This design was run with a modified .lib file in place of the original IHP SG13G2 PDK's. Gate delays, capacitances and power were changed (see the excerpt below), so these are not the results of the original IHP SG13G2. The PDK's .lef, .gds and wire RC files are unchanged.

--- src/rtl/timer_digit_loader_pkg.sv ---
// Shared constants and debouncer state encoding for the timer digit loader.
package timer_digit_loader_pkg;

    localparam int BCD_W      = 4;
    localparam int MAX_DIGIT  = 9;
    localparam int NUM_DIGITS = 4;
    localparam int CNT_W      = 4;

    typedef enum logic [1:0] {
        ST_IDLE     = 2'd0,
        ST_DEBOUNCE = 2'd1,
        ST_HELD     = 2'd2,
        ST_RELEASE  = 2'd3
    } kd_state_t;

endpackage

--- src/rtl/key_debouncer.sv ---
// Keypad press/release debouncer; emits a one-cycle press_accept strobe.
//   state       | meaning
//   ST_IDLE     | waiting for an enabled key press
//   ST_DEBOUNCE | key seen, counting stable high samples
//   ST_HELD     | press accepted, waiting for key release
//   ST_RELEASE  | key low, counting stable low samples
module key_debouncer
    import timer_digit_loader_pkg::*;
#(
    parameter int DEBOUNCE_CYCLES = 4
) (
    input  logic clock,
    input  logic resetn,
    input  logic key_valid,
    input  logic enablen,
    output logic press_accept
);

    localparam logic [CNT_W-1:0] CNT_LAST = CNT_W'(DEBOUNCE_CYCLES);

    kd_state_t        state_q, state_d;
    logic [CNT_W-1:0] cnt_q, cnt_d;

    always_ff @(posedge clock or negedge resetn) begin
        if (!resetn) begin
            state_q <= ST_IDLE;
            cnt_q   <= '0;
        end else begin
            state_q <= state_d;
            cnt_q   <= cnt_d;
        end
    end

    always_comb begin
        state_d      = state_q;
        cnt_d        = cnt_q;
        press_accept = 1'b0;
        case (state_q)
            ST_IDLE: begin
                if (!enablen && key_valid) begin
                    state_d = ST_DEBOUNCE;
                    cnt_d   = CNT_W'(1);
                end
            end
            ST_DEBOUNCE: begin
                if (!key_valid || enablen) begin
                    state_d = ST_IDLE;
                    cnt_d   = '0;
                end else if (cnt_q >= CNT_LAST) begin
                    state_d      = ST_HELD;
                    cnt_d        = '0;
                    press_accept = 1'b1;
                end else begin
                    cnt_d = cnt_q + CNT_W'(1);
                end
            end
            ST_HELD: begin
                // enablen is deliberately ignored until the key is released
                if (!key_valid) begin
                    state_d = ST_RELEASE;
                    cnt_d   = CNT_W'(1);
                end
            end
            ST_RELEASE: begin
                if (key_valid) begin
                    state_d = ST_HELD;
                    cnt_d   = '0;
                end else if (cnt_q >= CNT_LAST) begin
                    state_d = ST_IDLE;
                    cnt_d   = '0;
                end else begin
                    cnt_d = cnt_q + CNT_W'(1);
                end
            end
            default: begin
                state_d = ST_IDLE;
                cnt_d   = '0;
            end
        endcase
    end

endmodule

--- src/rtl/timer_digit_loader.sv ---
// Loads debounced keypad digits into an MM:SS shift register with count and pulses.
module timer_digit_loader
    import timer_digit_loader_pkg::*;
#(
    parameter int DEBOUNCE_CYCLES = 4
) (
    input  logic             clock,
    input  logic             resetn,
    input  logic [BCD_W-1:0] D,
    input  logic             key_valid,
    input  logic             enablen,
    input  logic             clear,
    output logic [BCD_W-1:0] sec_ones,
    output logic [BCD_W-1:0] sec_tens,
    output logic [BCD_W-1:0] min_ones,
    output logic [BCD_W-1:0] min_tens,
    output logic [2:0]       digit_count,
    output logic             full,
    output logic             new_digit,
    output logic             err_digit
);

    logic press_accept;

    key_debouncer #(
        .DEBOUNCE_CYCLES(DEBOUNCE_CYCLES)
    ) u_key_debouncer (
        .clock       (clock),
        .resetn      (resetn),
        .key_valid   (key_valid),
        .enablen     (enablen),
        .press_accept(press_accept)
    );

    assign full = (digit_count == 3'(NUM_DIGITS));

    always_ff @(posedge clock or negedge resetn) begin
        if (!resetn) begin
            sec_ones    <= '0;
            sec_tens    <= '0;
            min_ones    <= '0;
            min_tens    <= '0;
            digit_count <= '0;
            new_digit   <= 1'b0;
            err_digit   <= 1'b0;
        end else begin
            new_digit <= 1'b0;
            err_digit <= 1'b0;
            // clear overrides a press landing on the same edge
            if (clear) begin
                sec_ones    <= '0;
                sec_tens    <= '0;
                min_ones    <= '0;
                min_tens    <= '0;
                digit_count <= '0;
            end else if (press_accept && !full) begin
                if (D > BCD_W'(MAX_DIGIT)) begin
                    err_digit <= 1'b1;
                end else begin
                    min_tens    <= min_ones;
                    min_ones    <= sec_tens;
                    sec_tens    <= sec_ones;
                    sec_ones    <= D;
                    digit_count <= digit_count + 3'd1;
                    new_digit   <= 1'b1;
                end
            end
        end
    end

endmodule

--- config.mk ---
export PLATFORM = ihp-sg13g2
export DESIGN_NAME = timer_digit_loader
export DESIGN_NICKNAME = d
export VERILOG_FILES = /design/src/rtl/timer_digit_loader_pkg.sv /design/src/rtl/key_debouncer.sv /design/src/rtl/timer_digit_loader.sv
export SDC_FILE = /design/constraint.sdc
export NUM_CORES = 1
export LEC_CHECK = 0
export BUFFER_PORTS_ARGS = -buffer_cell sg13g2_buf_2
export CAP_MARGIN = 25
export CORE_MARGIN = 20
export CORE_UTILIZATION = 55
export DETAILED_ROUTE_END_ITERATION = 16
export LIB_FILES = /design/modified/sg13g2_stdcell_typ_1p20V_25C.lib
export PLACE_DENSITY_LB_ADDON = 0.3
export SLEW_MARGIN = 10
export SYNTH_ARGS = -nofsm -noshare
export SYNTH_HDL_FRONTEND = slang
export SYNTH_SLANG_ARGS = --single-unit
--- constraint.sdc ---
create_clock -name clock -period 1.9 [get_ports clock]
set_input_delay 0.095 -clock clock [delete_from_list [all_inputs] [get_ports clock]]
set_output_delay 0.095 -clock clock [all_outputs]
set_load 0.1 [all_outputs]
--- ihp-sg13g2_excerpts/config.mk ---
# From ihp-sg13g2/config.mk (excerpt)
# A value set with ?= is a default, which the design's own settings replace.
export DONT_USE_CELLS += \
sg13g2_lgcp_1 \
sg13g2_sighold \
sg13g2_slgcp_1 \
sg13g2_dfrbp_2
export CORE_MARGIN ?= 17.5
export PLACE_DENSITY ?= 0.65
export MIN_ROUTING_LAYER    ?= Metal2
export MAX_ROUTING_LAYER    ?= Metal5
--- ihp-sg13g2_excerpts/tech.lef ---
# From ihp-sg13g2/lef/sg13g2_tech.lef (excerpt)
LAYER Metal2
  TYPE ROUTING ;
  DIRECTION VERTICAL ;
  PITCH 0.48 ;
  WIDTH 0.20 ;
END Metal2
LAYER Metal3
  TYPE ROUTING ;
  DIRECTION HORIZONTAL ;
  PITCH 0.42 ;
  WIDTH 0.20 ;
END Metal3
LAYER Metal4
  TYPE ROUTING ;
  DIRECTION VERTICAL ;
  PITCH 0.48 ;
  WIDTH 0.20 ;
END Metal4
LAYER Metal5
  TYPE ROUTING ;
  DIRECTION HORIZONTAL ;
  PITCH 0.42 ;
  WIDTH 0.20 ;
END Metal5
# From ihp-sg13g2/lef/sg13g2_stdcell.lef (excerpt)
SITE CoreSite
  CLASS CORE ;
  SIZE 0.48 BY 3.78 ;
END CoreSite
--- ihp-sg13g2_excerpts/setRC.tcl ---
# From ihp-sg13g2/setRC.tcl (excerpt)
# Resistance in kohm and capacitance in pF, per um of wire. Final timing uses extracted values instead.
set_layer_rc -layer Metal2 -resistance 2.53519E-03 -capacitance 1.69121E-04
set_layer_rc -layer Metal3 -resistance 1.54329E-03 -capacitance 1.82832E-04
set_layer_rc -layer Metal4 -resistance 6.31424E-04 -capacitance 1.66454E-04
set_layer_rc -layer Metal5 -resistance 6.84051E-04 -capacitance 8.57431E-05
set_wire_rc -signal -resistance 2.07259E-03 -capacitance 1.73072E-04
set_wire_rc -clock -resistance 2.48603E-03 -capacitance 1.44812E-04
--- ihp-sg13g2_excerpts/modified/cells.lib ---
/* Modified .lib (not the original IHP SG13G2 values) */
/* An excerpt, not the whole library; the values are the modified ones that the flow read. Cells:
   for some kinds of gate, the type with the most total area after synthesis of the first run. It
   also covers part of the worst setup path after synthesis of the first run. Delay tables are given
   for some arcs of that path, cut to the rows and columns near its slews and loads. Where several
   tables fit an arc's edges, the slowest sets its delay; tables that set no delay on this path are
   left out. Further tables are examples, with their first few index points only. Other cells,
   attributes and tables are omitted. */
/* /design/modified/sg13g2_stdcell_typ_1p20V_25C.lib (modified) */
library (sg13g2_stdcell_typ_1p20V_25C) {
  delay_model : table_lookup;
  capacitive_load_unit (1,pf);
  leakage_power_unit : "1pW";
  time_unit : "1ns";
  voltage_unit : "1V";
  nom_voltage : 1.2;
  power_lut_template (POWER_7x7ds1) {
    variable_1 : input_transition_time;
    variable_2 : total_output_net_capacitance;
  }
  lu_table_template (TIMING_DELAY_7x7ds1) {
    variable_1 : input_net_transition;
    variable_2 : total_output_net_capacitance;
  }
  power_lut_template (passive_POWER_7x1ds1) {
    variable_1 : input_transition_time;
  }
  cell (sg13g2_a21oi_1) {
    area : 9.072;
    cell_leakage_power : 87.0025;
    pin (Y) {
      direction : "output";
      function : "!((A1*A2)+B1)";
      max_capacitance : 0.3;
      timing () {
        related_pin : "A1";
        timing_sense : negative_unate;
        timing_type : combinational;
        cell_rise (TIMING_DELAY_7x7ds1) {
          index_1 ("0.0186, 0.0966");
          index_2 ("0.001, 0.0234");
          values ( \
            "0.0436265, 0.166194", \
            "0.0675625, 0.196381" \
          );
        }
      }
    }
    pin (A1) {
      direction : "input";
      capacitance : 0.00253169;
    }
    pin (A2) {
      direction : "input";
      capacitance : 0.00256157;
    }
    pin (B1) {
      direction : "input";
      capacitance : 0.00241776;
    }
  }
  cell (sg13g2_and4_2) {
    area : 16.3296;
    cell_leakage_power : 333.92;
    pin (X) {
      direction : "output";
      function : "(A*B*C*D)";
      max_capacitance : 0.6;
      timing () {
        related_pin : "A";
        timing_sense : positive_unate;
        timing_type : combinational;
        cell_rise (TIMING_DELAY_7x7ds1) {
          index_1 ("0.0186, 0.0966");
          index_2 ("0.001, 0.0468");
          values ( \
            "0.112393, 0.191004", \
            "0.137639, 0.216421" \
          );
        }
      }
    }
    pin (A) {
      direction : "input";
      capacitance : 0.00256356;
    }
    pin (B) {
      direction : "input";
      capacitance : 0.00269199;
    }
    pin (C) {
      direction : "input";
      capacitance : 0.00268962;
    }
    pin (D) {
      direction : "input";
      capacitance : 0.00269687;
    }
  }
  cell (sg13g2_buf_16) {
    area : 45.36;
    cell_leakage_power : 1856.42;
    pin (X) {
      direction : "output";
      function : "A";
      max_capacitance : 4.8;
    }
    pin (A) {
      direction : "input";
      capacitance : 0.0172204;
    }
  }
  cell (sg13g2_buf_8) {
    area : 23.5872;
    pin (X) {
      direction : "output";
      function : "A";
      max_capacitance : 2.4;
      timing () {
        related_pin : "A";
        timing_sense : positive_unate;
        timing_type : combinational;
        cell_rise (TIMING_DELAY_7x7ds1) {
          index_1 ("0.0186, 0.0966");
          index_2 ("0.001, 0.1872");
          values ( \
            "0.0407854, 0.093959", \
            "0.0683853, 0.122417" \
          );
        }
      }
    }
    pin (A) {
      direction : "input";
      capacitance : 0.00865144;
    }
  }
  cell (sg13g2_dfrbpq_1) {
    area : 48.9888;
    cell_leakage_power : 709.617;
    pin (Q) {
      direction : "output";
      function : "IQ";
      max_capacitance : 0.3;
      timing () {
        related_pin : "CLK";
        timing_sense : non_unate;
        timing_type : rising_edge;
        cell_rise (TIMING_DELAY_7x7ds1) {
          index_1 ("0.0186, 0.0966");
          index_2 ("0.0648, 0.108");
          values ( \
            "0.259291, 0.351339", \
            "0.288477, 0.380586" \
          );
        }
      }
    }
    pin (CLK) {
      direction : "input";
      capacitance : 0.00299125;
      internal_power () {
        rise_power (passive_POWER_7x1ds1) {
          index_1 ("0.0186, 0.0966");
          values ( \
            "0.0124829, 0.0120464" \
          );
        }
      }
    }
    pin (D) {
      direction : "input";
      capacitance : 0.00153319;
    }
    pin (RESET_B) {
      direction : "input";
      capacitance : 0.00549359;
    }
    ff (IQ,IQN) {
      clear : "RESET_B'";
      clocked_on : "CLK";
      next_state : "D";
    }
  }
  cell (sg13g2_inv_1) {
    area : 5.4432;
    cell_leakage_power : 86.9444;
    pin (Y) {
      direction : "output";
      function : "!(A)";
      max_capacitance : 0.3;
      timing () {
        related_pin : "A";
        timing_sense : negative_unate;
        timing_type : combinational;
        cell_fall (TIMING_DELAY_7x7ds1) {
          index_1 ("0.3294, 0.6408, 1.263");
          index_2 ("0.001, 0.0234");
          values ( \
            "0.0402999, 0.127789", \
            "0.0520168, 0.175198", \
            "0.0673596, 0.240933" \
          );
        }
      }
    }
    pin (A) {
      direction : "input";
      capacitance : 0.00263805;
    }
  }
  cell (sg13g2_mux2_1) {
    area : 18.144;
    cell_leakage_power : 364.582;
    pin (X) {
      direction : "output";
      function : "(!S*A0)+(S*A1)";
      max_capacitance : 0.3;
      timing () {
        related_pin : "S";
        timing_sense : negative_unate;
        timing_type : combinational;
        when : "(A0 * !A1)";
        cell_fall (TIMING_DELAY_7x7ds1) {
          index_1 ("0.0186, 0.0966");
          index_2 ("0.001, 0.0234");
          values ( \
            "0.0679174, 0.100295", \
            "0.0842761, 0.116619" \
          );
        }
      }
      internal_power () {
        related_pin : "S";
        rise_power (POWER_7x7ds1) {
          index_1 ("0.0186, 0.0966");
          index_2 ("0.001, 0.0234");
          values ( \
            "0.00571837, 0.00595814", \
            "0.00566082, 0.00588844" \
          );
        }
      }
    }
    pin (A0) {
      direction : "input";
      capacitance : 0.00272494;
    }
    pin (A1) {
      direction : "input";
      capacitance : 0.00282692;
    }
    pin (S) {
      direction : "input";
      capacitance : 0.0049493;
    }
  }
  cell (sg13g2_nand3b_1) {
    area : 12.7008;
    cell_leakage_power : 100.893;
    pin (Y) {
      direction : "output";
      function : "!(!A_N*B*C)";
      max_capacitance : 0.3;
      timing () {
        related_pin : "A_N";
        timing_sense : positive_unate;
        timing_type : combinational;
        cell_rise (TIMING_DELAY_7x7ds1) {
          index_1 ("0.6408, 1.263");
          index_2 ("0.001, 0.0234, 0.039");
          values ( \
            "0.139167, 0.194765, 0.227819", \
            "0.182234, 0.247066, 0.279662" \
          );
        }
      }
    }
    pin (A_N) {
      direction : "input";
      capacitance : 0.00266707;
    }
    pin (B) {
      direction : "input";
      capacitance : 0.00356771;
    }
    pin (C) {
      direction : "input";
      capacitance : 0.00358781;
    }
  }
  cell (sg13g2_nor2b_1) {
    area : 9.072;
    cell_leakage_power : 117.232;
    pin (Y) {
      direction : "output";
      function : "!(A+!B_N)";
      max_capacitance : 0.3;
      internal_power () {
        related_pin : "B_N";
        rise_power (POWER_7x7ds1) {
          index_1 ("0.0186, 0.0966");
          index_2 ("0.001, 0.0234, 0.039");
          values ( \
            "0.00419121, 0.00435187, 0.0043404", \
            "0.0040955, 0.00430116, 0.00439115" \
          );
        }
      }
    }
    pin (A) {
      direction : "input";
      capacitance : 0.00353741;
    }
    pin (B_N) {
      direction : "input";
      capacitance : 0.00274178;
    }
  }
  cell (sg13g2_nor3_1) {
    area : 9.072;
    pin (Y) {
      direction : "output";
      function : "!(A+B+C)";
      max_capacitance : 0.3;
      timing () {
        related_pin : "C";
        timing_sense : negative_unate;
        timing_type : combinational;
        cell_rise (TIMING_DELAY_7x7ds1) {
          index_1 ("0.0186, 0.0966");
          index_2 ("0.108, 0.18");
          values ( \
            "0.836134, 1.36479", \
            "0.863033, 1.39096" \
          );
        }
      }
    }
    pin (A) {
      direction : "input";
      capacitance : 0.00364329;
    }
    pin (B) {
      direction : "input";
      capacitance : 0.00365693;
    }
    pin (C) {
      direction : "input";
      capacitance : 0.0035075;
    }
  }
  cell (sg13g2_o21ai_1) {
    area : 9.072;
    cell_leakage_power : 169.698;
    pin (Y) {
      direction : "output";
      function : "!((A1+A2)*B1)";
      max_capacitance : 0.3;
      timing () {
        related_pin : "A1";
        timing_sense : negative_unate;
        timing_type : combinational;
        cell_rise (TIMING_DELAY_7x7ds1) {
          index_1 ("0.0186, 0.0966, 0.174");
          index_2 ("0.001, 0.0234");
          values ( \
            "0.0340892, 0.11405", \
            "0.0486276, 0.130576", \
            "0.0580808, 0.14472" \
          );
        }
      }
    }
    pin (A1) {
      direction : "input";
      capacitance : 0.0032704;
    }
    pin (A2) {
      direction : "input";
      capacitance : 0.00324038;
    }
    pin (B1) {
      direction : "input";
      capacitance : 0.00311334;
    }
  }
  cell (sg13g2_or2_1) {
    area : 9.072;
    cell_leakage_power : 88.4691;
    pin (X) {
      direction : "output";
      function : "(A+B)";
      max_capacitance : 0.3;
      timing () {
        related_pin : "A";
        timing_sense : positive_unate;
        timing_type : combinational;
        cell_rise (TIMING_DELAY_7x7ds1) {
          index_1 ("0.0186, 0.0966, 0.174");
          index_2 ("0.001, 0.0234");
          values ( \
            "0.0501664, 0.108883", \
            "0.0832421, 0.142425", \
            "0.104572, 0.164529" \
          );
        }
      }
    }
    pin (A) {
      direction : "input";
      capacitance : 0.00288844;
    }
    pin (B) {
      direction : "input";
      capacitance : 0.00268763;
    }
  }
  cell (sg13g2_xnor2_1) {
    area : 14.5152;
    cell_leakage_power : 151.918;
    pin (Y) {
      direction : "output";
      function : "!(A^B)";
      max_capacitance : 0.3;
      timing () {
        related_pin : "A";
        timing_sense : non_unate;
        timing_type : combinational;
        cell_rise (TIMING_DELAY_7x7ds1) {
          index_1 ("0.0186, 0.0966");
          index_2 ("0.001, 0.0234, 0.039");
          values ( \
            "0.042429, 0.145404, 0.215551", \
            "0.0639115, 0.170495, 0.240926" \
          );
        }
      }
    }
    pin (A) {
      direction : "input";
      capacitance : 0.00657749;
    }
    pin (B) {
      direction : "input";
      capacitance : 0.00595332;
    }
  }
}
# results with the modified .lib
# Cells and area after synthesis of the first run, for the excerpt's cell types
[synth_cells_by_type] cell_type="dfrbpq_1" count=26 total_area_um2=1273.7
[synth_cells_by_type] cell_type="mux2_1" count=12 total_area_um2=217.7
[synth_cells_by_type] cell_type="nor2b_1" count=24 total_area_um2=217.7
[synth_cells_by_type] cell_type="buf_16" count=1 total_area_um2=45.4
[synth_cells_by_type] cell_type="o21ai_1" count=5 total_area_um2=45.4
[synth_cells_by_type] cell_type="nand3b_1" count=3 total_area_um2=38.1
[synth_cells_by_type] cell_type="inv_1" count=5 total_area_um2=27.2
[synth_cells_by_type] cell_type="buf_8" count=1 total_area_um2=23.6
[synth_cells_by_type] cell_type="a21oi_1" count=2 total_area_um2=18.1
[synth_cells_by_type] cell_type="nor3_1" count=2 total_area_um2=18.1
[synth_cells_by_type] cell_type="and4_2" count=1 total_area_um2=16.3
[synth_cells_by_type] cell_type="xnor2_1" count=1 total_area_um2=14.5
[synth_cells_by_type] cell_type="or2_1" count=1 total_area_um2=9.1
[synth_cells_by_type] cell_type="other types (10)" count=23 total_area_um2=273.9
[synth_cells_by_type] cell_type="total" count=107 total_area_um2=2238.9

# Slew, load and delay along the worst setup path after synthesis of the first run
# Ideal clock, no wire load.
[synth_path_start] path_kind="register -> register" launch_clock_arrival_ns=0.0000
[synth_arcs] cell_type="dfrbpq_1" pins="CLK -> Q" edge_in_out="rise -> rise" input_transition_ns=0.0000 fanout=3 output_load_pF=0.1063 cell_delay_ns=0.3408 t_out_ns=0.3408
[synth_arcs] cell_type="inv_1" pins="A -> Y" edge_in_out="rise -> fall" input_transition_ns=0.3353 fanout=2 output_load_pF=0.0069 cell_delay_ns=0.0636 t_out_ns=0.4043
[synth_arcs] cell_type="nor3_1" pins="C -> Y" edge_in_out="fall -> rise" input_transition_ns=0.0490 fanout=4 output_load_pF=0.1100 cell_delay_ns=0.8611 t_out_ns=1.2654
[synth_arcs] cell_type="nand3b_1" pins="A_N -> Y" edge_in_out="rise -> rise" input_transition_ns=1.1503 fanout=1 output_load_pF=0.0088 cell_delay_ns=0.1964 t_out_ns=1.4618
[synth_arcs] cell_type="buf_8" pins="A -> X" edge_in_out="rise -> rise" input_transition_ns=0.0610 fanout=8 output_load_pF=0.0524 cell_delay_ns=0.0706 t_out_ns=1.5324
[synth_arcs] cell_type="buf_16" pins="A -> X" edge_in_out="rise -> rise" input_transition_ns=0.0298 fanout=10 output_load_pF=0.0500 cell_delay_ns=0.0519 t_out_ns=1.5843
[synth_arcs] cell_type="mux2_1" pins="S -> X" edge_in_out="rise -> fall" input_transition_ns=0.0196 fanout=1 output_load_pF=0.0015 cell_delay_ns=0.0689 t_out_ns=1.6532
[synth_capture] arrival_ns=1.6532 required_ns=1.8106 setup_slack_ns=0.1573

# results with the modified .lib
==> metrics.txt, run 1 <==
outcome=completed; clk slew on worst S/H paths=0.06 ns; hold_buf cts=0; Final setup viols=0; Mean Syn Cell Area=20.92 um2; worst-skew pair later-pin latency=~0.15 ns; part of the power in registers=0.763; worst hold slack=0.07803 ns; Worst EP arrival=roughly 1.1 ns; Slew Viols, Final=0; vias in the first global route=between 900 and 1000; DRC viols=0; type of the worst min-delay path=primary input to register; gr ovfl total=0; ANT cells=0; Syn Inst Count=between 100 and 150; FMAX=a little under 1000 MHz; commonest non-fill, non-tap cell in the layout=buf_2; Critical Path End=sec_tens[2]; synth-to-layout area growth=13.86%; Post-Syn Area=around 2200 um2; Die Y=around 100 um; first-pass GRT wire length=approximately 5700 um; die footprint=approximately 11000 um2; Worst R2R Setup Slack=a little under 0.9 ns; Static Leak=between 90 and 100 nW; Taps Inserted=0; NetSw=0.0001926 W; Setup Buffers After CTS=0; Max clock buf depth=2; Simple-Gate Fraction of Synth Area=0.1791; post-cts resize count=0; remaining antenna violation count=0; H-Tree Depth=2; CP Launch Point=u_key_debouncer.state_q[0]; Initial Util=0.5843; relative slew slack=0.9148; synth warn=1; IO Pins=31; Synth Register Bits=26; worst clock skew on the final layout=roughly 0.0087 ns; Critical R2R Launch=u_key_debouncer.state_q[0]; kind of critical path=register to register; initial drt markers=36; routability cong.=between 0.4 and 0.5; syn_nets=116; Setup WS pre-CTS=around 0.9 ns; Net Sw Frac=0.1591; cts bufs inserted=5; Cells after DPL=between 100 and 150; maximum VDD drop=~3 mV; CP max-delay cell=dfrbpq_1; Nets=about 160; ratio of final minimum period to clock period=0.5363; pwr dens=roughly 470 nW/um2; clock sinks=26; mux cell area share after synthesis=0.1596; Detailed Routing Iterations Pass 1=6; worst-path fanout max=7; total internal power=0.001018 W; Chip Width=roughly 100 um; initial antenna violation count=0; core box area=about 3800 um2; Synth cell types=23; Critical Path RT=around 2 ns; count of input and output buffers=30; CTS tree=built; DR WL/cell=between 20 and 25 um; XOR/XNOR share of the synthesized area=0.006483; # rows=16; worst r2r dst=sec_tens[2]; final cell count without fillers=roughly 150; Compound-Gate Fraction of Synth Area=0.03321; Tightest Pin Transition=0.2136 ns; worst reg2reg path depth=5; pin count of the biggest net entering global routing=9; setup TNS=0 ns; Root Driver=buf_2; crit path capture type=register; MaxCap Viol Count=0; via count=808; crit path cell chain=and4_2 -> nand3b_1 -> buf_1 -> buf_1 -> mux2_1; DRT Wirelength=between 3000 and 4000 um; number of fill cells=between 200 and 250; GRT Total Usage=0.04880; largest family of logic cells by synthesized area=simple AND/OR/NAND/NOR gates; CP max stage delay=between 0.2 and 0.25 ns; max-fanout violation count=0; Startpoint Class=register; worst setup margin=0.8810 ns; Clock Power Share=0.156; Seq/Total Area, Yosys=0.5689; Crit path top cell by count=buf_1; post-layout min period=around 1.0 ns; RSZ-0062 raised after global routing=false; final hold vios=0; dpl hpwl=around 2900 um; combinational share of power=0.081; share of layout cells above drive strength 1=0.3108; most frequent cells in the layout=buf_2, dfrbpq_1, nor2b_1, mux2_1, buf_1; Avg Vias per Cell=5.459
## metrics by stage
stage	utilization	total power [W]	cell area (um2)
after floorplan	-	0.0009989	2239
after global placement	0.6487	0.001025	2486
after detailed placement	0.6487	0.001035	2486
after CTS	0.6652	0.001214	2549
after global routing	0.6652	0.001251	2549
final	0.6652	0.001210	2549
## cell type report
class / count / area [um2] / share of cell area
clock buffer: 7 / 63.50 / 0.02491
inverter: 5 / 27.22 / 0.01068
multi-input combinational: 71 / 847.3 / 0.3324
sequential: 26 / 1274 / 0.4996
timing repair buffer: 39 / 337.5 / 0.1324
## synthesized netlist by cell type
library cell | number | area (um2)
nor2_1 | 4 | 29.03
o21ai_1 | 5 | 45.36
and4_2 | 1 | 16.33
nand2_1 | 3 | 21.77
nand3_1 | 1 | 9.072
dfrbpq_1 | 26 | 1274
nand2b_1 | 1 | 9.072
a22oi_1 | 1 | 10.85
buf_8 | 1 | 23.59
buf_16 | 1 | 45.36
mux2_2 | 7 | 139.7
nor2_2 | 1 | 10.89
nor3_1 | 2 | 18.14
nand3b_1 | 3 | 38.10
inv_1 | 5 | 27.22
nand4_1 | 1 | 10.89
xnor2_1 | 1 | 14.52
or2_1 | 1 | 9.072
mux2_1 | 12 | 217.7
a21oi_1 | 2 | 18.14
buf_1 | 3 | 21.77
nor2b_1 | 24 | 217.7
nor4_1 | 1 | 10.89
## per-layer routing
layer | track usage | vias to the layer above | wire [um]
Metal5 | 0 | - | 0
Metal4 | 0 | 0 | 24
Metal3 | 0.07601 | 4 | 1555
Metal2 | 0.1257 | 345 | 1997
Metal1 | - | 459 | -
## sequential cells by signal, indices dropped and copies added, names as in the netlist
name                     flops
min_ones                     4
min_tens                     4
u_key_debouncer.cnt_q        3
sec_ones                     4
err_digit                    1
sec_tens                     4
u_key_debouncer.state_q      2
digit_count                  3
new_digit                    1
## worst max-delay path: cells and delay by family (launching register included)
kind,cells,cell delay (ns)
buf+inv,2,0.28
simple gates,2,0.36
mux,1,0.08
flops,1,0.21
## power by group through the flow
| stage | Combinational [W] | Clock, W | Sequential [W] |
|---|---|---|---|
| 6_report | 0.0000976 | 0.000189 | 0.000924 |
| 5_1_grt | 0.000109 | 0.000216 | 0.000926 |
| 4_1_cts | 0.0000978 | 0.000193 | 0.000923 |
| 3_5_place_dp | 0.0000971 | 0 | 0.000937 |
| 3_3_place_gp | 0.0000914 | 0 | 0.000934 |
| 2_1_floorplan | 0.0000684 | 0 | 0.000930 |
## worst min-delay path by stage
stage | cells past startpoint | startpoint | slack [ns] | end
after detailed placement | 2 | u_key_debouncer.cnt_q[1] | 0.23 | u_key_debouncer.cnt_q[2]
final | 4 | enablen | 0.08 | u_key_debouncer.state_q[1]
after CTS | 4 | enablen | 0.07 | u_key_debouncer.state_q[1]
after global placement | 2 | u_key_debouncer.cnt_q[1] | 0.22 | u_key_debouncer.cnt_q[1]
after global routing | 4 | enablen | 0.07 | u_key_debouncer.state_q[1]
after floorplan | 0 | resetn | 0.17 | digit_count[0]
## cell families (layout without fill, tap and decap cells)
kind of cell              count (synthesis)  in the layout
and+or+nand+nor                          43             43
DFF                                      26             26
muxes                                    19             19
buffers and inverters                    10             51
AOI/OAI and AO/OA                         8              8
xor gates and xnor gates                  1              1
Power figures use the tool's default switching activity.
==> inputs of run 2 (changes only) <==
Settings changed: ABC_AREA set to 1, CORE_UTILIZATION 55 to 54.
Clock period 1.9 ns to 1.05 ns, I/O delays scaled along.
# results with the modified .lib
==> run 2 against run 1 <==
Compared with the run above:
- worst hold slack lost 0.013 ns
- worst setup slack lost 0.71 ns
- wire length grew 21%
- critical endpoint is now sec_ones[0]
- critical path depth grew 1
- final cell count grew 31%
- largest cell class unchanged
- via count grew 36%
==> metrics.txt, run 2 <==
count of input and output buffers=30 (unchanged); core box area=4006 um2 (+4.5%); Nets=203 (+29%); largest family of logic cells by synthesized area=compound AO/OA/AOI/OAI gates; DRC viols=0 (unchanged); XOR/XNOR share of the synthesized area=0.01218 (+0.005693); ys flop type=dfrbpq_1; share of the synthesized area in the top cell type=0.5342 (-0.03464); final hold vios=0 (unchanged); share of layout cells above drive strength 1=0.2320 (-0.07885); Synth Register Bits=26 (unchanged); delay-heaviest family, CP=simple AND/OR/NAND/NOR gates; GRT Total Usage=0.05572 (+0.006921); die footprint=11330 um2 (+5.2%); ANT cells=0 (unchanged); Max clock buf depth=2 (unchanged); Static Leak=93.71 nW (+3.8%); crit path capture type=register; CTS tree=built; Compound-Gate Fraction of Synth Area=0.1941 (+0.1609); worst clock skew on the final layout=0.005702 ns (-0.003016 ns); Critical Path RT=1.11 ns (-0.84 ns); maximum VDD drop=8.324 mV (+180%); initial antenna violation count=0 (unchanged); commonest cells in the netlist=o21ai_1, dfrbpq_1, inv_1; Worst EP arrival=0.93 ns (-0.14 ns); Tightest Pin Transition=0.2216 ns (+0.007990 ns); DRT Wirelength=4329 um (+21%); Final setup viols=0 (unchanged); initial drt markers=57 (+58%); kind of critical path=register to register; crit path cell chain=inv_4 -> nand3b_1 -> nand2b_2 -> o21ai_1 -> buf_1 -> o21ai_1; dpl hpwl=3515 um (+21%); FMAX=1141 MHz (+16%); number of fill cells=212 (+4.4%); Chip Width=106.4 um (+2.5%); Initial Util=0.5951 (+0.01083); most frequent cells in the layout=o21ai_1, buf_2, inv_1, dfrbpq_1; Critical R2R Launch=u_key_debouncer.state_q[1]; Setup Buffers After CTS=0 (unchanged); routability cong.=0.4925 (+0.72%); worst-skew pair later-pin latency=0.14 ns (about the same); type of the worst min-delay path=primary input to async pin; ratio of final minimum period to clock period=0.8345 (+0.2982); MaxCap Viol Count=0 (unchanged); relative slew slack=0.9116 (-0.003187); Mean Syn Cell Area=15.89 um2 (-24%); # rows=16 (unchanged); synth warn=1 (unchanged); worst-path fanout max=8 (+1); setup TNS=0 ns (unchanged); clk slew on worst S/H paths=0.06 ns (about the same); Startpoint Class=register; pwr dens=956.4 nW/um2 (+100%); CP max-delay cell=o21ai_1; remaining antenna violation count=0 (unchanged); Taps Inserted=0 (unchanged); max-fanout violation count=0 (unchanged); mux cell area share after synthesis=0 (-0.1596); commonest non-fill, non-tap cell in the layout=o21ai_1; IO Pins=31 (unchanged); vias in the first global route=1040 (+13%); Seq/Total Area, Yosys=0.5342 (-0.03464); H-Tree Depth=2 (unchanged); post-layout min period=0.8762 ns (-0.1427 ns); top-count cell post-synth=o21ai_1; Synth cell types=20 (-13%); DR WL/cell=22.31 um (-7.7%); synth top area cells=dfrbpq_1, o21ai_1, inv_1, buf_8, nor2_1; outcome=completed; Syn Inst Count=150 (+40%); gr ovfl total=0 (unchanged); first-pass GRT wire length=6775 um (+18%); Slew Viols, Final=0 (unchanged); RSZ-0062 raised after global routing=false; CP max stage delay=0.17 ns (-0.04 ns); Crit path top cell by count=o21ai_1; Simple-Gate Fraction of Synth Area=0.1286 (-0.05048); hold_buf cts=0 (unchanged); post-cts resize count=0 (unchanged); via count=1101 (+36%); cts bufs inserted=5 (unchanged); CP Launch Point=u_key_debouncer.state_q[1]; Detailed Routing Iterations Pass 1=4 (-2); pin count of the biggest net entering global routing=9 (unchanged); Root Driver=buf_2; synth-to-layout area growth=12.71%; CP bufs+invs=2 (unchanged); Die Y=106.4 um (+2.5%); clock sinks=26 (unchanged); syn_nets=159 (+37%); biggest area consumer among synthesized cells=dfrbpq_1; Finished Core Util=0.6707 (+0.005497); Avg Vias per Cell=5.675 (+4.0%); Post-Syn Area=2384 um2 (+6.5%)
-- run 2: per-layer routing --
metal | share of wire | track usage | routed length (um) | vias to the layer above
Metal2 | 0.60 | 0.1602 | 2585 | 488
Metal5 | 0 | 0 | 0 | -
Metal3 | 0.39 | 0.07407 | 1680 | 23
Metal4 | 0.014 | 0 | 62 | 0
Metal1 | - | - | - | 590
-- run 2: final cells by class --
cell class / count / area (um2) / area share
Timing Repair Buffer: 44 / 373.8 / 0.1391
Sequential cell: 26 / 1274 / 0.4740
Multi-Input combinational cell: 87 / 798.3 / 0.2971
Inverter: 30 / 177.8 / 0.06617
Clock buffer: 7 / 63.50 / 0.02363
-- run 2: stage by stage --
stage	cell area, um2	setup slack, ns	instances	power (W)	hold slack (ns)
global placement	2624	0.2593	187	0.002216	0.1965
finish	2687	0.1738	194	0.002570	0.06501
CTS	2687	0.1827	194	0.002576	0.06072
floorplan	2384	0.04458	150	0.002129	0.1272
global route	2687	0.1006	194	0.002658	0.05386
detailed placement	2624	0.1993	187	0.002243	0.1994
-- run 2: kinds of logic after synthesis --
logic type | count (synthesis)
AOI/OAI and AO/OA | 51
buffers and inverters | 37
and+or+nand+nor | 34
DFF | 26
xor gates and xnor gates | 2
-- run 2: worst paths after layout --
check | to | cells past startpoint | slack (ns)
max | sec_ones[0] | 6 | 0.17
min | min_tens[3] | 1 | 0.07
max reg2reg | sec_ones[0] | 6 | 0.17
min reg2reg | min_tens[2] | 2 | 0.21
max in group asynchronous | sec_ones[1] | 3 | 0.68
min in group clock | sec_ones[2] | 4 | 0.07
-- run 2: where the power goes --
group          internal (W)  total, W  switching [W]
clock network      0.000138  0.000349       0.000211
registers           0.00167   0.00174      0.0000612
logic              0.000130  0.000485       0.000355
==> inputs of run 3 (changes only) <==
Settings changed: ABC_AREA 1 to 0, CORE_UTILIZATION 54 to 53.
Clock period 1.05 ns to 0.9 ns, I/O delays scaled along.
# results with the modified .lib
==> run 3 against run 2 <==
Compared with the run above:
- core utilization is 1.6 points lower
- die area is 2.7% lower
- register-to-register slack worse by 0.09 ns
- first-iteration DRC count is 35% higher
- sequential power is 12% higher
- critical path depth is 1 lower
- cell area is 4.5% lower
- clock-buffer cell count stayed put
- clock skew is 0.0021 ns higher
- global-route usage is 0.67 points lower
- wire length is 17% lower
==> metrics.txt, run 3 (synthesis gave the netlist of run 1 again) <==
Static Leak=96.89 nW (+3.4%); gr ovfl total=0 (unchanged); vias in the first global route=921 (-11%); dpl hpwl=2862 um (-19%); worst clock skew on the final layout=0.007766 ns (+0.002063 ns); remaining antenna violation count=0 (unchanged); DR WL/cell=24.15 um (+8.2%); first-pass GRT wire length=5666 um (-16%); Worst EP arrival=0.88 ns (-0.05 ns); FMAX=1219 MHz (+6.8%); die footprint=11020 um2 (-2.7%); Taps Inserted=0 (unchanged); initial drt markers=77 (+35%); commonest non-fill, non-tap cell in the layout=buf_2; type of the worst min-delay path=primary input to register; Slew Viols, Final=0 (unchanged); # rows=16 (unchanged); DRC viols=0 (unchanged); DR WL Metal3=1498 um (-11%); kind of critical path=register to register; count of input and output buffers=30 (unchanged); clk slew on worst S/H paths=0.06 ns (about the same); RSZ-0062 raised after global routing=false; Tightest Pin Transition=0.2098 ns (-0.01183 ns); outcome=completed; core box area=3919 um2 (-2.2%); initial antenna violation count=0 (unchanged); IO Pins=31 (unchanged); Root Driver=buf_2; crit path capture type=register; number of fill cells=196 (-7.5%); GRT Total Usage=0.04906 (-0.006656); max-fanout violation count=0 (unchanged); worst-skew pair later-pin latency=0.15 ns (about the same); Nets=157 (-23%); Metal4 WL=68 um (+9.7%); via count=842 (-24%); Die Y=105.0 um (-1.4%); share of layout cells above drive strength 1=0.3514 (+0.1194); synth-to-layout area growth=14.59%; worst-path fanout max=8 (unchanged); final hold vios=0 (unchanged); ANT cells=0 (unchanged); Setup Buffers After CTS=0 (unchanged); clock sinks=26 (unchanged); worst setup margin=0.07993 ns (-0.09384 ns); Detailed Routing Iterations Pass 1=4 (unchanged); Critical Path RT=0.96 ns (-0.15 ns); ratio of final minimum period to clock period=0.9112 (+0.07669); maximum VDD drop=4.510 mV (-46%); routability cong.=0.4894 (-0.63%); Startpoint Class=register; Final setup viols=0 (unchanged); Metal2 wire length=2006 um (-22%); post-layout min period=0.8201 ns (-0.05616 ns); hold_buf cts=0 (unchanged); Max clock buf depth=2 (unchanged); Chip Width=105.0 um (-1.4%); relative slew slack=0.9163 (+0.004716); post-cts resize count=0 (unchanged); pin count of the biggest net entering global routing=9 (unchanged); post-route cell area=2566 um2 (-4.5%); Setup WS pre-CTS=0.09819 ns (-0.1011 ns); CTS tree=built; cts bufs inserted=5 (unchanged); Initial Util=0.5713 (-0.02381); Avg Vias per Cell=5.689 (+0.25%); DRT Wirelength=3574 um (-17%); most frequent cells in the layout=buf_2, nor2b_1, dfrbpq_1, mux2_1, buf_1; H-Tree Depth=2 (unchanged); pwr dens=999.1 nW/um2 (+4.5%); MaxCap Viol Count=0 (unchanged); Placed Area=2502 um2 (-4.6%)
run 3: changes by cell type in the layout (fill, tap and decap cells not counted), sizes merged, moves of 2 or more:
cell,previous run,this run
inv,30,5
nor2b,4,24
nand2,6,3
mux2,0,19
nor2,14,5
o21ai,51,5
a21oi,0,2
buf,51,46
run 3: worst max-delay path, cell delays in order (launching register included):
cell	delay, ns
dfrbpq_1	0.16
nor2_2	0.05
and4_2	0.18
nand3b_1	0.11
buf_1	0.15
mux2_2	0.08
run 3: cell type report:
type,count,area [um2],share of cell area
clock buffers,7,63.50,0.02475
inverters,5,29.03,0.01132
multi-input cells,71,854.6,0.3331
flip-flops and latches,26,1279,0.4986
repair buffers,39,339.3,0.1322
run 3: path summary, 6_finish.rpt:
check / from / slack, ns / cells after the start / to
min: enablen / 0.02 / 4 / u_key_debouncer.state_q[1]
max in group asynchronous: resetn / 0.62 / 2 / min_ones[2]
min in group asynchronous: resetn / 0.07 / 1 / sec_ones[0]
max: u_key_debouncer.state_q[1] / 0.08 / 5 / min_ones[0]
max reg2reg: u_key_debouncer.state_q[1] / 0.08 / 5 / min_ones[0]
min reg2reg: u_key_debouncer.cnt_q[1] / 0.24 / 2 / u_key_debouncer.cnt_q[2]
run 3: metal layers:
| metal | track usage | vias to the layer above | share of wire |
|---|---|---|---|
| Metal3 | 0.07236 | 15 | 0.42 |
| Metal1 | - | 459 | - |
| Metal2 | 0.1319 | 368 | 0.56 |
| Metal5 | 0 | - | 0 |
| Metal4 | 0 | 0 | 0.019 |
run 3: power by group:
part	total, W	internal [W]	switching, W
clock network	0.000406	0.000161	0.000245
logic	0.000209	0.000101	0.000108
registers	0.00195	0.00189	0.0000605
run 3: metrics by stage:
step / total power, W / utilization / TNS (ns) / cells / hold slack, ns
2_1_floorplan: 0.002110 / - / -4.536 / 107 / 0.1197
3_3_place_gp: 0.002166 / 0.6384 / 0 / 141 / 0.1792
3_5_place_dp: 0.002188 / 0.6384 / 0 / 141 / 0.1822
4_1_cts: 0.002579 / 0.6546 / 0 / 148 / 0.01542
5_1_grt: 0.002648 / 0.6546 / 0 / 148 / 0.01558
6_report: 0.002563 / 0.6546 / 0 / 148 / 0.02213
